==> config.mk <==
export PLATFORM = asap7
export DESIGN_NAME = mod_counter
export DESIGN_NICKNAME = d
export VERILOG_FILES = /design/src/rtl/mod_counter_pkg.sv /design/src/rtl/mod_counter_presc.sv /design/src/rtl/mod_counter.sv
export SDC_FILE = /design/constraint.sdc
export NUM_CORES = 1
export LEC_CHECK = 0
export ABC_AREA = 1
export BUFFER_PORTS_ARGS = -buffer_cell BUFx2_ASAP7_75t_R
export CORE_AREA = 1 1 5.1 5.3
export CORNER = WC
export CTS_CLUSTER_SIZE = 16
export DETAILED_ROUTE_END_ITERATION = 7
export DIE_AREA = 0 0 6.1 6.3
export PLACE_DENSITY = 0.7
export SLEW_MARGIN = 10
export SYNTH_ARGS = -nofsm -noshare
export SYNTH_HDL_FRONTEND = slang
export SYNTH_SLANG_ARGS = --single-unit
==> constraint.sdc <==
# times in ps, capacitances in fF
create_clock -name clk -period 580 [get_ports clk]
set_input_delay 58 -clock clk [delete_from_list [all_inputs] [get_ports clk]]
set_output_delay 58 -clock clk [all_outputs]
set_load 2 [all_outputs]
==> src/rtl/mod_counter_pkg.sv <==
// mod_counter_pkg: shared direction constants and prescaler sizing helper.
package mod_counter_pkg;

    localparam logic DIR_UP = 1'b1;
    localparam logic DIR_DN = 1'b0;

    function automatic int clog2(input int v);
        int r;
        r = 0;
        while ((longint'(1) << r) < longint'(v)) r++;
        return (r < 1) ? 1 : r;
    endfunction

endpackage

==> src/rtl/mod_counter_presc.sv <==
// mod_counter_presc: divide-by-DIV enable prescaler; tick marks the terminal phase.
module mod_counter_presc
    import mod_counter_pkg::*;
#(
    parameter int DIV = 1
) (
    input  logic clk,
    input  logic rst_n,
    input  logic en,
    input  logic clr,
    output logic tick
);

    if (DIV == 1) begin : g_bypass
        logic unused_ok;
        assign unused_ok = ^{clk, rst_n, clr};
        assign tick = en;
    end else begin : g_div
        localparam int PW = clog2(DIV);
        logic [PW-1:0] ph_q, ph_d;
        logic          term;
        assign term = ph_q == PW'(DIV - 1);
        assign tick = en & term;
        always_comb ph_d = clr ? '0 : !en ? ph_q : term ? '0 : ph_q + PW'(1);
        always_ff @(posedge clk or negedge rst_n)
            if (!rst_n) ph_q <= '0;
            else        ph_q <= ph_d;
    end

endmodule

==> src/rtl/mod_counter.sv <==
// mod_counter: modulo up/down counter with load, prescaler, terminal count and wrap pulse.
// Defining MOD_COUNTER_STICKY_EN adds the wrap_sticky flag and its sticky_clr input.
module mod_counter
    import mod_counter_pkg::*;
#(
    parameter int     WIDTH   = 4,
    parameter longint MAX_VAL = 9,
    parameter int     DIV     = 1
) (
    input  logic             clk,
    input  logic             rst_n,
    input  logic             en,
    input  logic             up_dn,
    input  logic             load,
    input  logic [WIDTH-1:0] load_val,
`ifdef MOD_COUNTER_STICKY_EN
    input  logic             sticky_clr,
    output logic             wrap_sticky,
`endif
    output logic [WIDTH-1:0] cnt,
    output logic             tc,
    output logic             wrap
);

    if (WIDTH < 1 || WIDTH > 32) begin : g_chk_width
        $error("mod_counter: WIDTH must be 1..32");
    end
    if (MAX_VAL < 1 || MAX_VAL > (longint'(1) << WIDTH) - 1) begin : g_chk_max
        $error("mod_counter: MAX_VAL must be 1..2^WIDTH-1");
    end
    if (DIV < 1 || DIV > 65536) begin : g_chk_div
        $error("mod_counter: DIV must be 1..65536");
    end

    localparam logic [WIDTH-1:0] MAX = WIDTH'(MAX_VAL);

    logic [WIDTH-1:0] cnt_q, cnt_d;
    logic             wrap_q, wrap_d;
    logic             tick, at_max, at_zero, wrapping;

    // Load clears the prescaler phase so a reload restarts a full DIV period.
    mod_counter_presc #(.DIV(DIV)) u_presc (
        .clk  (clk),
        .rst_n(rst_n),
        .en   (en),
        .clr  (load),
        .tick (tick)
    );

    assign at_max   = cnt_q == MAX;
    assign at_zero  = cnt_q == '0;
    assign wrapping = tick & ~load & ((up_dn == DIR_UP) ? at_max : at_zero);

    always_comb begin
        cnt_d  = cnt_q;
        wrap_d = wrapping;
        if (load)
            cnt_d = (load_val > MAX) ? MAX : load_val;
        else if (tick)
            cnt_d = (up_dn == DIR_UP) ? (at_max ? '0 : cnt_q + WIDTH'(1))
                                      : (at_zero ? MAX : cnt_q - WIDTH'(1));
    end

    always_ff @(posedge clk or negedge rst_n)
        if (!rst_n) begin
            cnt_q  <= '0;
            wrap_q <= 1'b0;
        end else begin
            cnt_q  <= cnt_d;
            wrap_q <= wrap_d;
        end

    assign cnt  = cnt_q;
    assign wrap = wrap_q;
    assign tc   = (up_dn == DIR_UP) ? at_max : at_zero;

`ifdef MOD_COUNTER_STICKY_EN
    logic sticky_q, sticky_d;
    // Set beats a simultaneous clear so no wrap is ever lost.
    always_comb sticky_d = wrapping | (sticky_q & ~sticky_clr);
    always_ff @(posedge clk or negedge rst_n)
        if (!rst_n) sticky_q <= 1'b0;
        else        sticky_q <= sticky_d;
    assign wrap_sticky = sticky_q;
`endif

endmodule

==> summary.txt, run 1 <==
Status
  • Status: completed

Clock tree
  • CTS tree: done
  • Clock-pin slew on the worst setup and hold paths: 19 ps
  • Root buffer cell: BUFx2
  • CTS Buffer Depth: 2
  • Post_cts resized: 0
  • Post-CTS Setup Inserts: 0
  • Post-CTS Hold Buffers: 1
  • Clk Latency, worst-skew pair: 53 ps
  • Clock Sinks: 5
  • Number of buffers created by CTS: 3
  • H-tree depth: 1

Logic synthesis
  • Synth top area share: 25.9%
  • Synthesized area: 7.32 µm²
  • Synth warn: 1
  • Mapped Cells: 63
  • Avg Inst Size Synth: 0.116 µm²
  • Yosys reg bits: 5
  • Post-synthesis sequential area ratio: 25.9%
  • Synth top area cells: DFFASRHQNx1, OAI21x1, NOR2x1
  • Area leader, netlist: DFFASRHQNx1
  • Library cells used by synthesis: 18

STA
  • Hold Vio Cnt, Final: 0
  • Slew @ Worst Pin: 126 ps
  • Crit path time final: 417 ps
  • Final Cycle Share: 71.9%
  • Setup TNS: 0 ps
  • Slew headroom: 60.8%
  • # setup viols final: 0
  • Worst-case clock skew: 2.74 ps
  • Max Clk Rate: 2.40 GHz
  • Fin. max-slew vios: 0
  • RSZ-0062 raised after global routing: false

Pwr
  • Total power draw: 0.0000332 W
  • Pleak: 90.7 nW
  • Peak supply drop: 0.882 mV
  • Power per cell area: 3410 nW/µm²

Worst setup path
  • Startpoint types: flip-flop
  • Worst path top cell family by delay: flip-flops
  • Critical-path cell list: AND2x4, NAND3x2, INVx2, OA21x2, BUFx2
  • CP max FO: 5
  • Crit path largest cell delay: 132 ps
  • Worst Path Required: 522 ps
  • CP Buf/Inv Count: 2
  • CP Capture Type: primary output
  • CP arrival: 359 ps
  • Worst Setup Path Type: reg -> out
  • Crit-path slowest cell: DFFASRHQNx1

Cells and area
  • Area used by multi-input combinational logic: 4.59 µm²
  • Final core occ: 59.5%
  • Antenna cells: 0
  • Filler Cell Count: 108
  • Nets: 96
  • Register area: 1.90 µm²
  • Share of layout cells above drive strength 1: 39.5%
  • Synth-to-Final Area Change: 33.3%
  • Fin area: 9.75 µm²
  • Final std cells w/o fill: 116

Flow run
  • Max Cap Viol: 0

Detailed routing
  • DRC: 0
  • Total Wirelength: 130 µm
  • DRT iter0 DRCs: 5
  • First-pass DRT Iterations: 2
  • Post-route ant nets: 0
  • Total vias in the final route: 553
  • WL M2: 44 µm
  • Routed vias/inst: 4.77
  • M4 Wirelength: 15 µm
  • M3 WL: 64 µm
  • Routed len/inst: 1.12 µm

Global route
  • Grt ovf: 0
  • Largest net degree at the start of global routing: 8
  • Vias in the first global route: 595
  • GRT Util Overall: 5.03%
  • Global-route wire length before repair: 238 µm

Placement
  • Routability congestion estimate: 0.467
  • I/O Buffers: 14
  • HPWL after detailed placement: 116 µm
  • Dpl cells: 111
  • Cell Area, Placed: 9.39 µm²

Die
  • Top-level I/O count: 15
  • Initial Utilization: 44.6%
  • Cell Rows: 15
  • Die H: 6.30 µm
  • Die ar.: 38.4 µm²
  • Core area: 16.4 µm²
  • Die width: 6.10 µm

Min path
  • Worst min-delay path class: in -> async
## path summary, 6_finish.rpt
check                                   start            endpoint  slack [ps]  depth (start not counted)
setup reg to reg           cnt[0]$_DFFE_PN0P_  cnt[1]$_DFFE_PN0P_         243                          4
hold / removal                          rst_n  cnt[0]$_DFFE_PN0P_          21                          2
setup / recovery           cnt[0]$_DFFE_PN0P_                  tc         163                          5
max in group asynchronous               rst_n  cnt[2]$_DFFE_PN0P_         544                          2
min in group clk                        up_dn  cnt[3]$_DFFE_PN0P_          61                          4
hold reg to reg            cnt[0]$_DFFE_PN0P_  cnt[0]$_DFFE_PN0P_         112                          1
## per-stage QoR
stage | hold WS, ps | setup WS (ps)
CTS | 20.8 | 163
global route | 20.7 | 153
global placement | 55.5 | 223
detailed placement | 55.7 | 223
finish | 21.4 | 163
floorplan | 29.8 | 261
## layout make-up
type / instances / area share (%)
Tap cell: 30 / 8.97
Inverter: 14 / 8.07
Multi-Input combinational cell: 43 / 47.1
Clock buffer: 4 / 2.99
Sequential cell: 5 / 19.4
Tie cell: 5 / 2.24
Timing Repair Buffer: 15 / 11.2
## power by group
| group | leakage (nW) | internal (W) | switching (W) |
|---|---|---|---|
| clock network | 3.77 | 0.00000537 | 0.00000326 |
| registers | 11.4 | 0.00000749 | 0.00000248 |
| logic | 75.5 | 0.00000620 | 0.00000832 |
## kinds of logic after synthesis
group | synth area share [%]
other | 0.598
buffers and inverters | 10.8
and+or+nand+nor | 33.7
DFF | 25.9
AOI/OAI and AO/OA | 29.1
## state kept, by name, indices dropped and copies added, names as in the netlist
signal  flops
cnt         4
wrap        1
## layer usage
layer / GRT usage (%) / share of wire (%)
M3: 9.93 / 49
M6: 0 / 0
M4: 3.10 / 12
M2: 9.29 / 34
M5: 2.39 / 4.6
M7: 0 / 0
## cell usage in the layout, fill, tap and decap left out, types with 2 or more instances in the layout
master / netlist / final
AND2x4: 2 / 2
BUFx2: 0 / 19
INVx2: 3 / 3
NAND2x1: 6 / 6
NOR2x1: 9 / 9
AO21x1: 5 / 5
DFFASRHQNx1: 5 / 5
INVx3: 2 / 2
OAI21x1: 7 / 7
INVx1: 8 / 8
TIEHIx1: 1 / 5
AOI21x1: 4 / 4
OR3x1: 2 / 2
OA21x2: 4 / 4
## synth_stat cells (all sizes together)
library cell	instances
OA21	4
TIEHI	1
AO21	5
OR2	1
DFFASRHQN	5
AND2	2
NAND2	7
OR3	2
INV	14
AOI21	4
OAI21	7
NAND3	2
NOR2	9
Note: power is estimated with default switching activity, not from simulation.
==> inputs of run 2 (changes only) <==
ABC_AREA = 0   (was 1)
PLACE_DENSITY = 0.69   (was 0.7)
clock period = 435 ps   (was 580 ps; I/O delays follow)
==> run 2 against run 1 <==
Effect of this change:
- critical path type unchanged
- design area decreased by 6.0%
- cell count decreased by 6.9%
- setup slack got worse by 110 ps
- global-route usage decreased by 0.41 points
- synthesized cell count decreased by 6.3%
- sequential power increased by 33%
- register-to-register slack got worse by 160 ps
==> summary.txt, run 2 <==
Status
  • Status: completed (unchanged)

Pwr
  • Pleak: 83.8 nW (was 90.7 nW)
  • Peak supply drop: 1.34 mV (was 0.882 mV)
  • Total power draw: 0.0000424 W (was 0.0000332 W)
  • Pint: 0.0000273 W (was 0.0000191 W)
  • Logic pwr share: 42.4% (was 44.0%)
  • Flop pwr share: 31.4% (was 30.1%)
  • Clock share of power: 26.2% (was 26.0%)
  • Power per cell area: 4620 nW/µm² (was 3410 nW/µm²)
  • Sw frac: 35.6% (was 42.3%)
  • Net switching power figure: 0.0000151 W (was 0.0000141 W)

Cells and area
  • Antenna cells: 0 (unchanged)
  • Nets: 88 (was 96)
  • Most frequent cells in the layout: BUFx2, OA21x2, INVx1 (was BUFx2, NOR2x1, INVx1, OAI21x1, NAND2x1)
  • Max reg flops: 4 (unchanged)
  • Commonest non-fill, non-tap cell in the layout: BUFx2 (unchanged)
  • Area used by multi-input combinational logic: 4.34 µm² (was 4.59 µm²)
  • Share of layout cells above drive strength 1: 47.4% (was 39.5%)
  • Synth-to-Final Area Change: 27.3% (was 33.3%)
  • Final core occ: 55.9% (was 59.5%)
  • Register area: 1.90 µm² (unchanged)
  • Filler Cell Count: 97 (was 108)

Global route
  • Grt ovf: 0 (unchanged)
  • GRT Util Overall: 4.62% (was 5.03%)
  • Global-route wire length before repair: 230 µm (was 238 µm)
  • Largest net degree at the start of global routing: 11 (was 8)
  • Vias in the first global route: 583 (was 595)

Placement
  • HPWL after detailed placement: 112 µm (was 116 µm)
  • Pre-CTS setup slack: 83.4 ps (was 223 ps)
  • I/O Buffers: 14 (unchanged)
  • Routability congestion estimate: 0.468 (was 0.467)

Detailed routing
  • DRC: 0 (unchanged)
  • DRT iter0 DRCs: 0 (was 5)
  • Total Wirelength: 131 µm (was 130 µm)
  • First-pass DRT Iterations: 1 (was 2)
  • Routed vias/inst: 5.19 (was 4.77)
  • Post-route ant nets: 0 (unchanged)
  • Total vias in the final route: 560 (was 553)
  • Routed len/inst: 1.21 µm (was 1.12 µm)

Clock tree
  • Clock-pin slew on the worst setup and hold paths: 18 ps (was 19 ps)
  • Number of buffers created by CTS: 3 (unchanged)
  • Clock Sinks: 5 (unchanged)
  • Root buffer cell: BUFx2 (unchanged)
  • CTS Buffer Depth: 2 (unchanged)
  • Post-CTS Setup Inserts: 0 (unchanged)
  • Clk Latency, worst-skew pair: 51 ps (was 53 ps)
  • H-tree depth: 1 (unchanged)
  • CTS tree: done (unchanged)

STA
  • Worst setup margin: 57.7 ps (was 163 ps)
  • RSZ-0062 raised after global routing: false (unchanged)
  • Crit path time final: 377 ps
  • Slew @ Worst Pin: 129 ps (was 126 ps)
  • Fin. max-slew vios: 0 (unchanged)
  • WHS: 8.86 ps (was 21.4 ps)
  • Worst-case clock skew: 2.76 ps (was 2.74 ps)
  • Slew headroom: 59.6% (was 60.8%)
  • Hold Vio Cnt, Final: 0 (unchanged)
  • Setup TNS: 0 ps (unchanged)
  • Final Cycle Share: 86.7%
  • Max Clk Rate: 2.65 GHz
  • # setup viols final: 0 (unchanged)

Die
  • Die H: 6.30 µm (unchanged)
  • Initial Utilization: 43.9% (was 44.6%)
  • Die width: 6.10 µm (unchanged)
  • Die ar.: 38.4 µm² (unchanged)
  • Core area: 16.4 µm² (unchanged)
  • Top-level I/O count: 15 (unchanged)
  • Cell Rows: 15 (unchanged)

Worst setup path
  • Critical-path cell list: INVx2, AND3x1, OA21x2, BUFx2 (was AND2x4, NAND3x2, INVx2, OA21x2, BUFx2)
  • RR Startpoint: cnt[0]$_DFFE_PN0P_ (unchanged)
  • Start point of the critical path: cnt[3]$_DFFE_PN0P_ (was cnt[0]$_DFFE_PN0P_)
  • Worst Path Required: 392 ps (was 522 ps)
  • Crit path largest cell delay: 126 ps (was 132 ps)
  • CP arrival: 334 ps (was 359 ps)
  • Startpoint types: flip-flop (unchanged)
  • CP Capture Type: primary output (unchanged)
  • Crit-path slowest cell: DFFASRHQNx1 (unchanged)
  • Worst Setup Path Type: reg -> out (unchanged)
  • CP max FO: 7 (was 5)

Logic synthesis
  • Most frequent cell after synthesis: OA21x2 (was NOR2x1)
  • Synth top area share: 26.3% (was 25.9%)
  • Post-synth top cells: OA21x2, INVx1, AO21x1, DFFASRHQNx1, AND3x1 (was NOR2x1, INVx1, OAI21x1)
  • Post-synthesis sequential area ratio: 26.3% (was 25.9%)
  • Library cells used by synthesis: 25 (was 18)
  • Area leader, netlist: DFFASRHQNx1 (unchanged)
  • Mapped Cells: 59 (was 63)
  • Ys flop type: DFFASRHQNx1 (unchanged)
  • Ys async rst share: 100% (unchanged)
  • Yosys reg bits: 5 (unchanged)
  • Avg Inst Size Synth: 0.122 µm² (was 0.116 µm²)
  • Synth top area cells: DFFASRHQNx1, OA21x2, AO21x1 (was DFFASRHQNx1, OAI21x1, NOR2x1)
  • Synthesized area: 7.20 µm² (was 7.32 µm²)
  • Synth warn: 1 (unchanged)

Min path
  • Worst min-delay path class: in -> async (unchanged)

Flow run
  • Max Cap Viol: 0 (unchanged)
[run 2: cell count changes in the layout (fill, tap and decap cells not counted), sizes merged, moves of 2 or more]
cell   delta
NOR2      -7
INV       -6
OAI21     -6
NAND2     -5
AND3      +4
OA21      +4
NAND3     -2
OR4       +2
XNOR2     +2
[run 2: final cells by class]
type                       instances  area share, %
clock buffer                       4           3.18
multi-input combinational         40           47.4
inverter                           8           4.13
tap                               30           9.54
tie                                5           2.38
sequential                         5           20.7
timing repair buffer              16           12.7
[run 2: logic make-up (layout without fill, tap and decap cells)]
kind of cell    Yosys count  after routing  synth area share (%)
xor+xnor                  3              3                  6.88
compound gates           20             20                  31.8
buf+inv                  13             28                  12.8
flops                     5              5                  26.3
simple gates             17             17                  21.7
other cells               1              5                 0.607
[run 2: per-stage QoR]
step / std cells / area (µm²)
after floorplan: 63 / 7.38
after global placement: 103 / 8.81
after detailed placement: 103 / 8.81
after CTS: 108 / 9.17
after global routing: 108 / 9.17
final: 108 / 9.17
[run 2: final timing paths]
path                                      end  slack (ps)  cells after the start
setup / recovery                           tc          58                      4
hold / removal             cnt[2]$_DFFE_PN0P_           9                      2
setup reg to reg           cnt[2]$_DFFE_PN0P_          83                      5
hold reg to reg            cnt[2]$_DFFE_PN0P_         160                      2
max in group asynchronous      wrap$_DFF_PN0_         411                      2
min in group clk               wrap$_DFF_PN0_          38                      2
[run 2: critical path: cells and delay by family (launching register included)]
| kind | cells | cell delay [ps] |
|---|---|---|
| compound gates | 1 | 34 |
| flops | 1 | 126 |
| simple gates | 1 | 45 |
| buf+inv | 2 | 77 |
[run 2: power by group through the flow]
stage                     combinational, W  clock (W)  sequential (W)
after floorplan                  0.0000173          0       0.0000113
after global placement           0.0000179          0       0.0000135
after detailed placement         0.0000180          0       0.0000135
after CTS                        0.0000181  0.0000112       0.0000134
after global routing             0.0000190  0.0000118       0.0000135
final                            0.0000180  0.0000111       0.0000133
[run 2: repair_timing]
action	4_1_cts	5_1_grt
hold buffers	1	0
resized for setup	0	0
hold endpoints to repair	5	0
[run 2: layer usage]
| metal | wire length (µm) | global-route usage, % | share of wire (%) | vias up |
|---|---|---|---|---|
| M7 | 0 | 0 | 0 | - |
| M2 | 48 | 8.97 | 37 | 294 |
| M6 | 0 | 0 | 0 | 0 |
| M4 | 10 | 2.18 | 7.6 | 10 |
| M5 | 6 | 2.29 | 4.6 | 0 |
| M1 | - | - | - | 233 |
| M3 | 65 | 9.19 | 50 | 23 |
==> inputs of run 3 (changes only) <==
GPL_TIMING_DRIVEN = 0   (was not set)
clock period = 350 ps   (was 435 ps; I/O delays follow)
==> run 3 against run 2 <==
Effect of this change:
- sequential power hardly changed
- clock power is 24% higher
- design area is 5.1% higher
- critical path type unchanged
- largest cell class unchanged
==> summary.txt, run 3 (synthesis results as in run 2) <==
Min path
  • Worst min-delay path class: in -> async (unchanged)

Detailed routing
  • Total vias in the final route: 588 (was 560)
  • Routed len/inst: 1.13 µm (was 1.21 µm)
  • First-pass DRT Iterations: 2 (was 1)
  • Post-route ant nets: 0 (unchanged)
  • Total Wirelength: 126 µm (was 131 µm)
  • Routed vias/inst: 5.25 (was 5.19)
  • DRC: 0 (unchanged)
  • DRT iter0 DRCs: 4 (was 0)

Worst setup path
  • Critical-path cell list: BUFx6f, AND3x1, OA21x2, BUFx2 (was INVx2, AND3x1, OA21x2, BUFx2)
  • CP arrival: 305 ps (was 334 ps)
  • CP max FO: 10 (was 7)
  • Crit-path slowest cell: DFFASRHQNx1 (unchanged)
  • Startpoint types: flip-flop (unchanged)
  • Worst Setup Path Type: reg -> out (unchanged)
  • Crit path largest cell delay: 108 ps (was 126 ps)
  • Worst Path Required: 315 ps (was 392 ps)
  • CP Capture Type: primary output (unchanged)
  • Worst path top cell family by delay: flip-flops (unchanged)
  • CP Buf/Inv Count: 2 (unchanged)

Die
  • Die H: 6.30 µm (unchanged)
  • Top-level I/O count: 15 (unchanged)
  • Die width: 6.10 µm (unchanged)
  • Core area: 16.4 µm² (unchanged)
  • Initial Utilization: 43.9% (unchanged)
  • Die ar.: 38.4 µm² (unchanged)
  • Cell Rows: 15 (unchanged)

Placement
  • Routability congestion estimate: 0.474 (was 0.468)
  • I/O Buffers: 12 (was 14)
  • Pre-CTS setup slack: 27.8 ps (was 83.4 ps)
  • HPWL after detailed placement: 105 µm (was 112 µm)

Clock tree
  • CTS tree: done (unchanged)
  • H-tree depth: 1 (unchanged)
  • Clk Latency, worst-skew pair: 51 ps (about the same)
  • Clock-pin slew on the worst setup and hold paths: 17 ps (was 18 ps)
  • Number of buffers created by CTS: 3 (unchanged)
  • Clock Sinks: 5 (unchanged)
  • Root buffer cell: BUFx2 (unchanged)
  • Post_cts resized: 0 (unchanged)
  • CTS Buffer Depth: 2 (unchanged)

Cells and area
  • Max reg flops: 4 (unchanged)
  • Nets: 92 (was 88)
  • Area used by multi-input combinational logic: 4.34 µm² (unchanged)
  • Most frequent cells in the layout: BUFx2, OA21x2, INVx1 (unchanged)
  • Commonest non-fill, non-tap cell in the layout: BUFx2 (unchanged)
  • Filler Cell Count: 107 (was 97)
  • Register area: 1.90 µm² (unchanged)
  • Share of layout cells above drive strength 1: 50.0% (was 47.4%)
  • Antenna cells: 0 (unchanged)
  • Synth-to-Final Area Change: 33.8% (was 27.3%)

Pwr
  • Power per cell area: 5730 nW/µm² (was 4620 nW/µm²)
  • Peak supply drop: 1.81 mV (was 1.34 mV)
  • Pleak: 92.7 nW (was 83.8 nW)

STA
  • Hold Vio Cnt, Final: 0 (unchanged)
  • RSZ-0062 raised after global routing: false (unchanged)
  • # setup viols final: 0 (unchanged)
  • Fin. max-slew vios: 0 (unchanged)
  • Slew @ Worst Pin: 76.1 ps (was 129 ps)
  • Worst-case clock skew: 2.21 ps (was 2.76 ps)
  • Worst setup margin: 9.82 ps (was 57.7 ps)
  • Setup TNS: 0 ps (unchanged)
  • Slew headroom: 76.2% (was 59.6%)
  • Max Clk Rate: 2.94 GHz
  • Crit path time final: 340 ps
  • Final Cycle Share: 97.2%

Global route
  • Global-route wire length before repair: 217 µm (was 230 µm)
  • Largest net degree at the start of global routing: 11 (unchanged)
  • GRT Util Overall: 4.35% (was 4.62%)
  • Grt ovf: 0 (unchanged)
  • Vias in the first global route: 582 (was 583)

Status
  • Status: completed (unchanged)

Flow run
  • Max Cap Viol: 0 (unchanged)
==> run 3: changes by cell type in the layout (fill, tap and decap cells not counted) <==
cell	delta
BUFx3	+2
BUFx6f	+2
==> run 3: worst paths after layout <==
check / from / end / slack, ps / depth (start not counted)
min in group clk: en / wrap$_DFF_PN0_ / 30 / 2
worst max register to register: cnt[0]$_DFFE_PN0P_ / cnt[1]$_DFFE_PN0P_ / 17 / 5
max in group asynchronous: rst_n / cnt[0]$_DFFE_PN0P_ / 335 / 2
worst max-delay path: cnt[0]$_DFFE_PN0P_ / tc / 10 / 4
worst min register to register: cnt[2]$_DFFE_PN0P_ / cnt[2]$_DFFE_PN0P_ / 150 / 3
worst min-delay path: rst_n / cnt[3]$_DFFE_PN0P_ / 0.2 / 2
==> run 3: power by group <==
group	switching, W	total [W]	internal (W)
Sequential	0.000000977	0.0000135	0.0000126
Combinational	0.0000133	0.0000279	0.0000145
Clock	0.00000487	0.0000138	0.00000889
==> run 3: timing repair <==
item | 4_1_cts | 5_1_grt
hold buffers | 1 | 0
setup buffers | 1 | 1
gates cloned | 0 | 0
endpoints found under the hold margin | 5 | 0
endpoints found under the setup margin | 1 | 1
==> run 3: metrics by stage <==
step                      hold slack [ps]  cells  power (W)  cell area, µm²  util (%)
after floorplan                      6.75     63  0.0000356            7.38         -
after global placement               32.0    105  0.0000407            9.13      55.6
after detailed placement             32.0    105  0.0000408            9.13      55.6
after CTS                           0.497    111  0.0000550            9.56      58.3
after global routing                0.171    112  0.0000573            9.64      58.8
final                               0.208    112  0.0000552            9.64      58.8
==> run 3: area by class of cell <==
cell class / instances / area share [%]
Inverter: 8 / 3.93
Timing Repair Buffer: 15 / 11.3
Tie cell: 5 / 2.27
Buffer: 5 / 5.60
Tap cell: 30 / 9.08
Clock buffer: 4 / 3.03
Sequential cell: 5 / 19.7
Multi-Input combinational cell: 40 / 45.1
==> run 3: per-layer routing <==
metal  vias up  global-route usage [%]  wire (µm)
M1         241                       -          -
M5           0                    2.61          7
M4           8                   0.803          7
M2         316                    9.80         50
M7           -                       0          0
M3          23                    8.14         61
M6           0                       0          0
